## config.mk

```make
export PLATFORM = ihp-sg13g2
export DESIGN_NAME = bus_arbiter_ctrl
export DESIGN_NICKNAME = d
export VERILOG_FILES = /design/src/rtl/bus_arbiter_ctrl.sv
export SDC_FILE = /design/constraint.sdc
export NUM_CORES = 1
export LEC_CHECK = 0
export ABC_AREA = 0
export BUFFER_PORTS_ARGS = -buffer_cell sg13g2_buf_2
export CORE_MARGIN = 17
export CORE_UTILIZATION = 40
export DETAILED_ROUTE_END_ITERATION = 16
export GPL_TIMING_DRIVEN = 0
export PLACE_DENSITY_LB_ADDON = 0.05
export SETUP_SLACK_MARGIN = 0.3
export SLEW_MARGIN = 30
export SYNTH_ARGS = -nofsm -noshare
export SYNTH_HDL_FRONTEND = slang
export SYNTH_SLANG_ARGS = --single-unit
export TNS_END_PERCENT = 1
```

## constraint.sdc

```tcl
create_clock -name clk -period 1.75 [get_ports clk]
set_input_delay 0.0875 -clock clk [delete_from_list [all_inputs] [get_ports clk]]
set_output_delay 0.0875 -clock clk [all_outputs]
set_load 0.01 [all_outputs]
```

## src/rtl/bus_arbiter_ctrl.sv

```systemverilog
// bus_arbiter_ctrl: three-requester bus arbiter; M1 high priority with bounded preemption of time-sliced M2/M3.
// Latency: one cycle; a decision taken at clock edge N is visible on accmodule/mstate right after edge N.
// Backpressure: none; req/done are pulses, and requests not yet served are held in pend until granted.
// Build option: define ARB_RR_EN for round-robin M2/M3 selection (default build: fixed M2 over M3).
module bus_arbiter_ctrl #(
  parameter int LP_SLICE   = 2,
  parameter int INTR_SLICE = 2,
  parameter int CNT_W      = 16
) (
  input  logic             clk,
  input  logic             reset,
  input  logic [2:0]       req,
  input  logic [2:0]       done,
  output logic [1:0]       accmodule,
  output logic [4:0]       mstate,
  output logic [CNT_W-1:0] nb_interrupts
);

  typedef enum logic [2:0] {
    S_IDLE    = 3'd0,
    S_M1_OWN  = 3'd1,
    S_M2_OWN  = 3'd2,
    S_M3_OWN  = 3'd3,
    S_M1_INTR = 3'd4
  } state_t;

  localparam logic [3:0] LP_LIM   = 4'(LP_SLICE);
  localparam logic [3:0] INTR_LIM = 4'(INTR_SLICE);

  state_t     state;
  logic [2:0] pend;       // requests seen but not yet granted; also marks a preempted M2/M3 for resume
  logic [3:0] slice;      // cycles spent by the current owner (M2/M3 slice or M1 preemption slice)
`ifdef ARB_RR_EN
  logic       rr_m3_next; // 1: on an M2/M3 tie, M3 wins (M2 was granted most recently)
`endif

  logic [2:0] own_mask;
  logic [2:0] eff;
  logic [1:0] pick;
  logic       release_now;
  logic       preempt;

  // Effective requests: pending plus fresh pulses, dropping a req from the current owner
  // (and any new M1 req while M1 is already on the bus).
  always_comb begin
    own_mask = 3'b000;
    case (state)
      S_M1_OWN, S_M1_INTR: own_mask = 3'b001;
      S_M2_OWN:            own_mask = 3'b010;
      S_M3_OWN:            own_mask = 3'b100;
      default:             own_mask = 3'b000;
    endcase
    eff = pend | (req & ~own_mask);
  end

  // Next-owner selection: M1 first, then M2/M3 by fixed priority or round-robin, else none.
  always_comb begin
    pick = 2'b00;
    if (eff[0]) begin
      pick = 2'b01;
    end else if (eff[1] && eff[2]) begin
`ifdef ARB_RR_EN
      pick = rr_m3_next ? 2'b11 : 2'b10;
`else
      pick = 2'b10;
`endif
    end else if (eff[1]) begin
      pick = 2'b10;
    end else if (eff[2]) begin
      pick = 2'b11;
    end
  end

  // Release / preemption decision for the current state. A done from the owner in the same
  // cycle as an M1 request is an ordinary handover, so preemption requires no release.
  always_comb begin
    release_now = 1'b0;
    preempt     = 1'b0;
    case (state)
      S_IDLE:    release_now = 1'b1;
      S_M1_OWN:  release_now = done[0];
      S_M2_OWN: begin
        release_now = done[1] || (slice == LP_LIM);
        preempt     = !release_now && eff[0];
      end
      S_M3_OWN: begin
        release_now = done[2] || (slice == LP_LIM);
        preempt     = !release_now && eff[0];
      end
      S_M1_INTR: release_now = done[0] || (slice == INTR_LIM);
      default:   release_now = 1'b1;
    endcase
  end

  // Arbiter FSM with registered grant, one-hot state and preemption counter.
  // The preempted owner is remembered through its pend bit and comes back via normal selection.
  always_ff @(posedge clk) begin
    if (!reset) begin
      state         <= S_IDLE;
      accmodule     <= 2'b00;
      mstate        <= 5'b00001;
      nb_interrupts <= '0;
      pend          <= 3'b000;
      slice         <= 4'd0;
`ifdef ARB_RR_EN
      rr_m3_next    <= 1'b0;
`endif
    end else if (preempt) begin
      state     <= S_M1_INTR;
      accmodule <= 2'b01;
      mstate    <= 5'b10000;
      slice     <= 4'd1;
      pend      <= (eff & 3'b110) | own_mask;
      if (nb_interrupts != '1) begin
        nb_interrupts <= nb_interrupts + CNT_W'(1);
      end
    end else if (release_now) begin
      slice <= 4'd1;
      case (pick)
        2'b01: begin
          state     <= S_M1_OWN;
          accmodule <= 2'b01;
          mstate    <= 5'b00010;
          pend      <= eff & 3'b110;
        end
        2'b10: begin
          state     <= S_M2_OWN;
          accmodule <= 2'b10;
          mstate    <= 5'b00100;
          pend      <= eff & 3'b101;
`ifdef ARB_RR_EN
          rr_m3_next <= 1'b1;
`endif
        end
        2'b11: begin
          state     <= S_M3_OWN;
          accmodule <= 2'b11;
          mstate    <= 5'b01000;
          pend      <= eff & 3'b011;
`ifdef ARB_RR_EN
          rr_m3_next <= 1'b0;
`endif
        end
        default: begin
          state     <= S_IDLE;
          accmodule <= 2'b00;
          mstate    <= 5'b00001;
          pend      <= eff;
        end
      endcase
    end else begin
      pend <= eff;
      if (state != S_M1_OWN) begin
        slice <= slice + 4'd1;
      end
    end
  end

endmodule

```

After elaboration in Yosys (flattened, before gate mapping)
Index checks and enable logic that the tools add are counted.
{"block": "totals", "out_inout_bits": 23, "register_bits": 33}
{"block": "classes", "mux": 22, "reduce_logical": 14, "bitwise": 5, "n_eq_ne": 10, "n_addsub": 2}
{"op": "one-hot mux 3 bit (3 select lines)", "count": 2}
{"op": "adder 16 x 1 -> 16 bit, second input constant", "count": 1}
{"op": "inequality test 16 bit, second input constant", "count": 1}
{"op": "two-way mux 3 bit", "count": 4}
{"op": "one-hot mux 2 bit (3 select lines)", "count": 2}
{"op": "one-hot mux 4 bit (3 select lines)", "count": 1}
{"op": "two-way mux 5 bit", "count": 2}
{"op": "two-way mux 2 bit", "count": 4}
{"op": "equality test 3 x 2 -> 1 bit, second input constant", "count": 2}
{"op": "OR 3 bit", "count": 2}
{"op": "two-way mux 1 bit", "count": 5}
{"op": "adder 4 x 1 -> 4 bit, second input constant", "count": 1}
{"op": "equality test 2 bit, second input constant", "count": 2}
{"op": "equality test 4 x 2 -> 1 bit, second input constant", "count": 1}
{"op": "one-hot mux 1 bit (4 select lines)", "count": 1}
{"op": "OR reduction 2 bit", "count": 2}
{"op": "bitwise AND 3 bit", "count": 1}
{"op": "equality test 3 x 1 -> 1 bit, second input constant", "count": 1}
{"op": "equality test 3 bit, second input constant", "count": 1}
{"op": "logical AND 1 bit", "count": 3}
{"op": "logical OR 1 bit", "count": 3}
{"op": "inequality test 3 x 1 -> 1 bit, second input constant", "count": 1}
{"op": "NOT 3 bit", "count": 1}
{"op": "nonzero test 3 bit", "count": 1}
{"op": "7 further kinds", "count": 8}

Depth between registers and ports, before layout
Gate-level depths: netlist of run 1.
{"block": "depth", "depth_word": 14, "depth_mapped": 7, "ltp_nobuf": 5}

Worst setup path before layout of run 1
No wires, ideal clock.
{"block": "synth_timing", "kind": "reg2reg", "start": "reg nb_interrupts[4]", "end": "reg nb_interrupts[4]", "arrival_ps": 1161, "path_stages_with_launch": 7, "setup_time_ps": 126, "synth_period_minus_slack_ps": 1287, "setup_slack_ps": 463, "cell_sequence": "dfrbpq_1 -> nand4_1 -> or4_1 -> nand4_1 -> buf_4 -> or3_1 -> a21oi_1"}
{"block": "synth_via", "elab_chain_cells": 2}
{"item": "start: declaration", "line": "16", "source": "output logic [CNT_W-1:0] nb_interrupts"}
{"item": "start signal: assignment", "line": "115", "source": "nb_interrupts <= nb_interrupts + CNT_W'(1);"}
{"item": "branches (longest 2 deep; another with adder 16 x 1 -> 16 bit)"}
Several ways; the timed one is not identified.
A chain may end at the register's enable or synchronous reset.

==> run metrics, run 1 <==
final hold viol count=0; dpl hpwl=~4600 um; outcome=complete, no violations; worst-skew pair later-pin latency=around 220 ps; max cap viols=0; PD cells=479.9 nW/um2; total grt overflow=0; drt first pass iters=4; area growth from synthesis to layout=24.00%; Tightest Hold Check Type=in -> reg; Root Buffer=buf_4; Setup Viol. Count Final=0; PortBufs=30; Worst setup EP type=flip-flop; detailed-route via count=~1600; most frequent cells in the layout=37 x buf_2, 31 x dfrbpq_1, 31 x tiehi; RSZ-0062 raised after global routing=yes; Final Cycle Share=0.7785; ANT nets after route=0; H-tree Lvls=3; register area=~1500 um2; Post-Syn Area=3168 um2; CTS tree=built; synthesized instance count=slightly above 200; post-synthesis cell type count=27; initial antenna violation count=0; Clock Skew=roughly 4.8 ps; clock buffer count from CTS=9; max-slew violations=0; Die ar.=~15000 um2; ant diodes=0; Final #Nets=a little under 300; Main synth FF type=dfrbpq_1; DRT iter0 DRCs=96; Place WS=-127.9 ps; Die X-Extent=~120 um; maximum vdd drop=4.126 mV; fillers=around 480; # DRC=0; # rows=23; syn avg cell area=15.53 um2; WS Path Type=reg -> reg; max-fanout violation count=0; vias in the first global route=~1600; clock-pin slew on the worst setup and hold paths=40 ps; Synth Register Bits=31; crit path max fanout=8; Placeable Area=roughly 7700 um2; Slew HR=0.8742; CP Launch Type=flip-flop; Tightest Pin Transition=about 320 ps; TAP cells=0; routed length per placed instance=around 21 um; first-pass GRT wire length=~9800 um; GRT Total Usage=0.05757; worst hold margin=approximately 45 ps; Starting Density=0.4126; Peak Freq=734.0 MHz; largest net degree at the start of global routing=9; CP Data Required Time=about 1800 ps; commonest non-fill, non-tap cell in the layout=buf_2; Worst Setup Slack, final=a little under 400 ps; fraction of layout cells with a size suffix above 1=0.1882; CTS Buffer Depth=2; min Tclk post-route=between 1000 and 1500 ps; IO Pins=31; CTS Sinks=31; multi-input gate area in the final layout=roughly 1500 um2; sequential area share after synthesis=0.4794; Ys Warns=1; Arr. time, crit path=1450 ps; routability cong.=0.4739; vias per inst=approximately 5.5; die height=~120 um; leakage=246.6 nW; DRT Wirelength=~6000 um
==> routing by layer <==
metal,vias up,track usage,part of all wire,routed length [um]
Metal4,0,0.001232,0.011,65
Metal3,14,0.08848,0.45,2702
Metal1,882,-,-,-
Metal2,686,0.1484,0.54,3246
Metal5,-,0,0,0
==> cell usage after synthesis (6+ instances only) <==
library cell / number / area share
or3_1: 9 / 0.036
nand3_1: 10 / 0.029
nor2_1: 16 / 0.037
dfrbpq_1: 31 / 0.48
inv_1: 13 / 0.022
a21oi_1: 24 / 0.069
nand4_1: 12 / 0.041
nand2_1: 8 / 0.018
buf_1: 9 / 0.021
o21ai_1: 13 / 0.037
and2_1: 14 / 0.040
xor2_1: 6 / 0.027
==> stage by stage <==
| step | instances | cell area, um2 | setup TNS, ps | total power [W] | utilization |
|---|---|---|---|---|---|
| global route | 287 | 3928 | 0 | 0.001987 | 0.5116 |
| finish | 287 | 3928 | 0 | 0.001885 | 0.5116 |
| detailed placement | 271 | 3709 | -659.4 | 0.001515 | 0.4830 |
| CTS | 286 | 3885 | 0 | 0.001889 | 0.5059 |
| floorplan | 234 | 3386 | 0 | 0.001380 | - |
| global placement | 264 | 3658 | 0 | 0.001503 | 0.4764 |
==> layout make-up <==
cell class / count / area share
clock inverters: 1 / 0.001386
clock buffers: 9 / 0.03326
repair buffers: 43 / 0.09977
multi-input cells: 149 / 0.3829
plain buffers: 10 / 0.02079
flip-flops and latches: 31 / 0.3866
tie cells: 31 / 0.05727
inverters: 13 / 0.01801
==> critical path, stage by stage (launching register included) <==
cell,delay [ps]
dfrbpq_1,190
buf_2,120
nand2b_2,140
a221oi_1,110
buf_2,130
nand4_1,130
buf_4,120
buf_4,100
or3_1,130
a21oi_1,70
==> worst paths after layout <==
check	from	slack (ps)	depth (start not counted)	end
hold reg to reg	mstate[1]	290	2	mstate[1]
setup reg to reg	mstate[4]	390	9	nb_interrupts[4]
hold / removal	reset	40	2	mstate[0]
setup / recovery	mstate[4]	390	9	nb_interrupts[4]
==> registers in the layout, indices dropped and copies added, names as in the netlist <==
name,flops
nb_interrupts,16
mstate,5
slice,4
pend,3
accmodule,2
state,1
==> where the power goes <==
part           switching (W)  internal [W]
combinational       0.000250      0.000175
sequential         0.0000361       0.00107
clock               0.000166      0.000189
total               0.000452       0.00143
==> what timing repair did <==
item,in CTS,in global routing
pin swaps,3,0
gates resized for setup,0,12
endpoints found under the setup margin,20,22
setup buffers,5,1
hold buffers,0,0
==> kinds of logic (layout without fill, tap and decap cells) <==
group | after synthesis | count (layout) | share of synthesized area
other | 1 | 31 | 0.002291
flip-flops | 31 | 31 | 0.4794
AO/OA/AOI/OAI | 43 | 43 | 0.1311
XOR/XNOR | 10 | 10 | 0.04582
buffers and inverters | 23 | 76 | 0.04754
AND/OR/NAND/NOR | 96 | 96 | 0.2938
Note: power is estimated with default switching activity, not from simulation.
==> run 2, diff against run 1 <==
==> constraint.sdc (replaced) <==
create_clock -name clk -period 1.2 [get_ports clk]
set_input_delay 0.06 -clock clk [delete_from_list [all_inputs] [get_ports clk]]
set_output_delay 0.06 -clock clk [all_outputs]
set_load 0.01 [all_outputs]
==> run metrics, run 2 (synthesis gave the netlist of run 1 again) <==
H-tree Lvls=3 (unchanged); die height=123.0 um (unchanged); CTS tree=built; max-fanout violation count=0 (unchanged); failing checks=negative setup slack; CTS Sinks=31 (unchanged); CP Launch Type=flip-flop; Starting Density=0.4126 (unchanged); ant diodes=0 (unchanged); Worst Setup Slack, final=-90.02 ps (-477.7 ps); TNS Setup=-853.4 ps (-853.4 ps); ANT nets after route=0 (unchanged); IO Pins=31 (unchanged); clock buffer count from CTS=9 (unchanged); commonest non-fill, non-tap cell in the layout=buf_2; leakage=236.0 nW (-4.3%); CP Data Required Time=1300 ps (-540 ps); Worst setup EP type=flip-flop; final hold viol count=0 (unchanged); max cap viols=0 (unchanged); Tightest Hold Check Type=in -> reg; crit path max fanout=8 (unchanged); Slew HR=0.8799 (+0.005736); Final #Nets=302 (+2.0%); Arr. time, crit path=1390 ps (-60 ps); Final Cycle Share=1.075 (+0.2965); # DRC=0 (unchanged); PortBufs=30 (unchanged); CTS Buffer Depth=2 (unchanged); Die X-Extent=123.0 um (unchanged); max reg flops=16 (unchanged); # rows=23 (unchanged); RSZ-0062 raised after global routing=yes; Clock Skew=11.89 ps (+7.102 ps); routability cong.=0.4768 (+0.61%); design area=4146 um2 (+5.5%); clock-pin slew on the worst setup and hold paths=50 ps (about the same); max-slew violations=0 (unchanged); dpl hpwl=4560 um (-0.68%); first-pass GRT wire length=10250 um (+4.2%); largest net degree at the start of global routing=9 (unchanged); total grt overflow=0 (unchanged); WS Path Type=reg -> reg; Post-DP Area=3720 um2 (+0.29%); worst hold margin=46.25 ps (+1.452 ps); min Tclk post-route=1290 ps (-72.34 ps); hold path start=reset; vias in the first global route=1728 (+5.7%); routed length per placed instance=21.16 um (+0.98%); Largest regs=nb_interrupts (16), mstate (5), slice (4); maximum vdd drop=3.548 mV (-14%); outcome=finished with violations; Setup Viol. Count Final=18 (+18); fraction of layout cells with a size suffix above 1=0.2441 (+0.05599); Largest Register=nb_interrupts; Peak Freq=775.2 MHz (+5.6%); CP startpoint=mstate[4]; most frequent cells in the layout=36 x buf_2, 31 x tiehi, 23 x a21oi_1, 23 x dfrbpq_1, 20 x buf_1; GRT Total Usage=0.06008 (+0.002514); Placeable Area=7679 um2 (unchanged); vias per inst=5.542 (+0.54%); DRT Wirelength=6327 um (+5.2%); area growth from synthesis to layout=30.87%; PD cells=712.6 nW/um2 (+48%); Tightest Pin Transition=301.1 ps (-14.38 ps); detailed-route via count=1657 (+4.7%); Root Buffer=buf_4; drt first pass iters=4 (unchanged); RR Startpoint=mstate[4]; worst-skew pair later-pin latency=230 ps (about the same); TAP cells=0 (unchanged); DRT iter0 DRCs=59 (-39%); Die ar.=15130 um2 (unchanged); initial antenna violation count=0 (unchanged)
[run 2: final cells by class]
cell class | count | area, um2
Buffer | 10 | 116.1
Multi-Input combinational cell | 149 | 1531
Fill cell | 466 | 3533
Clock buffer | 15 | 174.2
Clock inverter | 1 | 5.443
Inverter | 13 | 70.76
Sequential cell | 31 | 1533
Tie cell | 31 | 225.0
Timing Repair Buffer | 49 | 489.9
[run 2: final timing paths]
path                                     endpoint  slack [ps]  depth (start not counted)
worst min register to register          mstate[3]         290                          2
worst max register to register  nb_interrupts[10]         -90                          9
worst max-delay path            nb_interrupts[10]         -90                          9
worst min-delay path                     state[0]          50                          3
[run 2: worst max-delay path: stages, from the launching register on]
cell,delay [ps]
dfrbpq_2,200
buf_8,80
nand2b_1,90
a221oi_1,100
buf_2,130
nand4_1,160
buf_4,130
buf_8,80
or3_1,130
a21oi_1,70
[run 2: report_power, final]
part	internal (W)	switching, W	total (W)
clock network	0.000333	0.000268	0.000601
registers	0.00156	0.0000546	0.00162
logic	0.000340	0.000396	0.000736
total	0.00224	0.000718	0.00295
[run 2: routing by layer]
metal,part of all wire,wire (um),global-route usage
Metal3,0.45,2862,0.09562
Metal2,0.52,3276,0.1509
Metal5,0,0,0
Metal4,0.030,188,0.0009236
[run 2: timing repair]
| action | in CTS | in global routing |
|---|---|---|
| setup endpoints to repair | 31 | 31 |
| endpoints found under the hold margin | 0 | 1 |
| pin swaps | 11 | 8 |
| gates resized for setup | 28 | 5 |
| setup buffers | 11 | 0 |
| gates cloned | 0 | 0 |
| hold buffers | 0 | 1 |
[run 2: stage by stage]
stage               std cells  setup WS [ps]  total power (W)    util
floorplan                 234         -13.05         0.002016       -
global placement          264         -423.7         0.002196  0.4778
detailed placement        271         -653.9         0.002215  0.4844
CTS                       298         -82.58         0.002940  0.5345
global route              299         -173.0         0.003103  0.5399
finish                    299         -90.02         0.002954  0.5399
==> run 3, diff against run 2 <==
--- a/config.mk
+++ b/config.mk
@@ -12,7 +12,7 @@
 export DETAILED_ROUTE_END_ITERATION = 16
 export GPL_TIMING_DRIVEN = 0
 export PLACE_DENSITY_LB_ADDON = 0.05
-export SETUP_SLACK_MARGIN = 0.3
+export SETUP_SLACK_MARGIN = 0.02
 export SLEW_MARGIN = 30
 export SYNTH_ARGS = -nofsm -noshare
 export SYNTH_HDL_FRONTEND = slang
==> run metrics, run 3 (synthesis gave the netlist of run 1 again) <==
r2r worst-path depth=9 (unchanged); failing checks=negative setup slack; fraction of layout cells with a size suffix above 1=0.2450 (+0.0008860); Die ar.=15130 um2 (unchanged); Placeable Area=7679 um2 (unchanged); Post-DP Area=3720 um2 (unchanged); # rows=23 (unchanged); DRT Wirelength=6305 um (-0.35%); PortBufs=30 (unchanged); CTS tree=built; Largest regs=nb_interrupts (16), mstate (5), slice (4); WS Path Type=reg -> reg; final hold viol count=0 (unchanged); max cap viols=0 (unchanged); # DRC=0 (unchanged); clock buffer count from CTS=9 (unchanged); Metal4 wire length=84 um (-55%); worst reg2reg setup slack=-90 ps (about the same); Worst Setup Slack, final=-89.06 ps (+0.9610 ps); Starting Density=0.4126 (unchanged); leakage=235.0 nW (-0.41%); detailed-route via count=1653 (-0.24%); Final Cycle Share=1.074 (about the same); total grt overflow=0 (unchanged); routed length on Metal3=2842 um (-0.70%); GRT Total Usage=0.05922 (-0.0008602); ANT nets after route=0 (unchanged); R2R Path End=nb_interrupts[10]; Place WS=-653.9 ps (unchanged); first-pass GRT wire length=10140 um (-1.1%); max-fanout violation count=0 (unchanged); Tightest Pin Transition=319.4 ps (+18.22 ps); vias per inst=5.474 (-1.2%); max-slew violations=0 (unchanged); max reg flops=16 (unchanged); Root Buffer=buf_4; CP Launch Type=flip-flop; die height=123.0 um (unchanged); H-tree Lvls=3 (unchanged); TAP cells=0 (unchanged); ant diodes=0 (unchanged); Peak Freq=775.8 MHz (about the same); Largest Register=nb_interrupts; crit path max fanout=8 (unchanged); area growth from synthesis to layout=30.81% (about the same); dpl hpwl=4560 um (unchanged); drt first pass iters=4 (unchanged); routability cong.=0.4768 (unchanged); clock-pin slew on the worst setup and hold paths=50 ps (about the same); Worst setup EP type=flip-flop; largest net degree at the start of global routing=9 (unchanged); Arr. time, crit path=1390 ps (about the same); worst setup path endpoint=nb_interrupts[10]; RR Startpoint=mstate[4]; initial antenna violation count=0 (unchanged); Tightest Hold Check Type=in -> reg; worst hold stages=4 (+1); design area=4144 um2 (about the same); IO Pins=31 (unchanged); Final #Nets=305 (+0.99%); CP startpoint=mstate[4]; DRT iter0 DRCs=51 (-14%); CTS Buffer Depth=2 (unchanged); Clock Skew=12.56 ps (+0.6774 ps); wl on Metal2=3378 um (+3.1%); vias in the first global route=1719 (-0.52%); Setup Viol. Count Final=21 (+3); maximum vdd drop=8.131 mV (+130%); min Tclk post-route=1289 ps (-0.9610 ps); routed length per placed instance=20.88 um (-1.3%); outcome=finished with violations; commonest non-fill, non-tap cell in the layout=buf_2; CTS Sinks=31 (unchanged); PD cells=708.8 nW/um2 (-0.53%); RSZ-0062 raised after global routing=yes; CP Data Required Time=1300 ps (about the same); most frequent cells in the layout=38 x buf_2, 31 x tiehi, 25 x dfrbpq_1; worst-skew pair later-pin latency=230 ps (about the same); Die X-Extent=123.0 um (unchanged); Slew HR=0.8726 (-0.007267)
## run 3: power breakdown
group / internal (W) / switching [W] / total, W
Combinational: 0.000320 / 0.000401 / 0.000721
Sequential: 0.00156 / 0.0000512 / 0.00161
Clock: 0.000332 / 0.000273 / 0.000605
## run 3: area by class of cell
class                           count  area [um2]
Timing Repair Buffer               53       520.7
Tie cell                           31       225.0
Inverter                           13       70.76
Sequential cell                    31        1530
Fill cell                         469        3534
Clock buffer                       15       174.2
Multi-Input combinational cell    149        1540
Clock inverter                      1       5.443
Buffer                              9       78.02
## run 3: routing by layer
layer / vias up / part of all wire / track usage
Metal2: 735 / 0.54 / 0.1484
Metal1: 902 / - / -
Metal3: 16 / 0.45 / 0.09516
Metal4: 0 / 0.013 / 0
Metal5: - / 0 / 0
## run 3: repair_timing
item	4_1_cts	5_1_grt
setup endpoints to repair	31	30
hold buffers	0	1
setup buffers	13	2
hold endpoints to repair	0	1
pin swaps	8	7
gates resized for setup	24	8
## run 3: metrics by stage
step	hold WS [ps]	util	power [W]	setup TNS, ps	cells
3_3_place_gp	241.5	0.4778	0.002196	-5959	264
5_1_grt	65.51	0.5397	0.003077	-3290	302
2_1_floorplan	140.7	-	0.002016	-36.07	234
4_1_cts	6.241	0.5326	0.002918	-935.0	299
6_report	73.74	0.5397	0.002937	-992.6	302
3_5_place_dp	248.2	0.4844	0.002215	-9922	271
## run 3: how the worst min path moves through the flow
stage	start	end	slack, ps
after floorplan	reset	mstate[0]	140
after global placement	reset	mstate[0]	240
after detailed placement	reset	mstate[0]	250
after CTS	reset	mstate[0]	6
after global routing	done[2]	pend[2]	70
final	done[0]	mstate[4]	70
## run 3: critical path, stage by stage, from the launching register on
cell and delay, ps:
dfrbpq_2 200, buf_8 70, nand2b_1 90, a221oi_1 100, buf_2 130, nand4_1 160
buf_4 130, buf_8 80, or3_1 130, a21oi_1 70
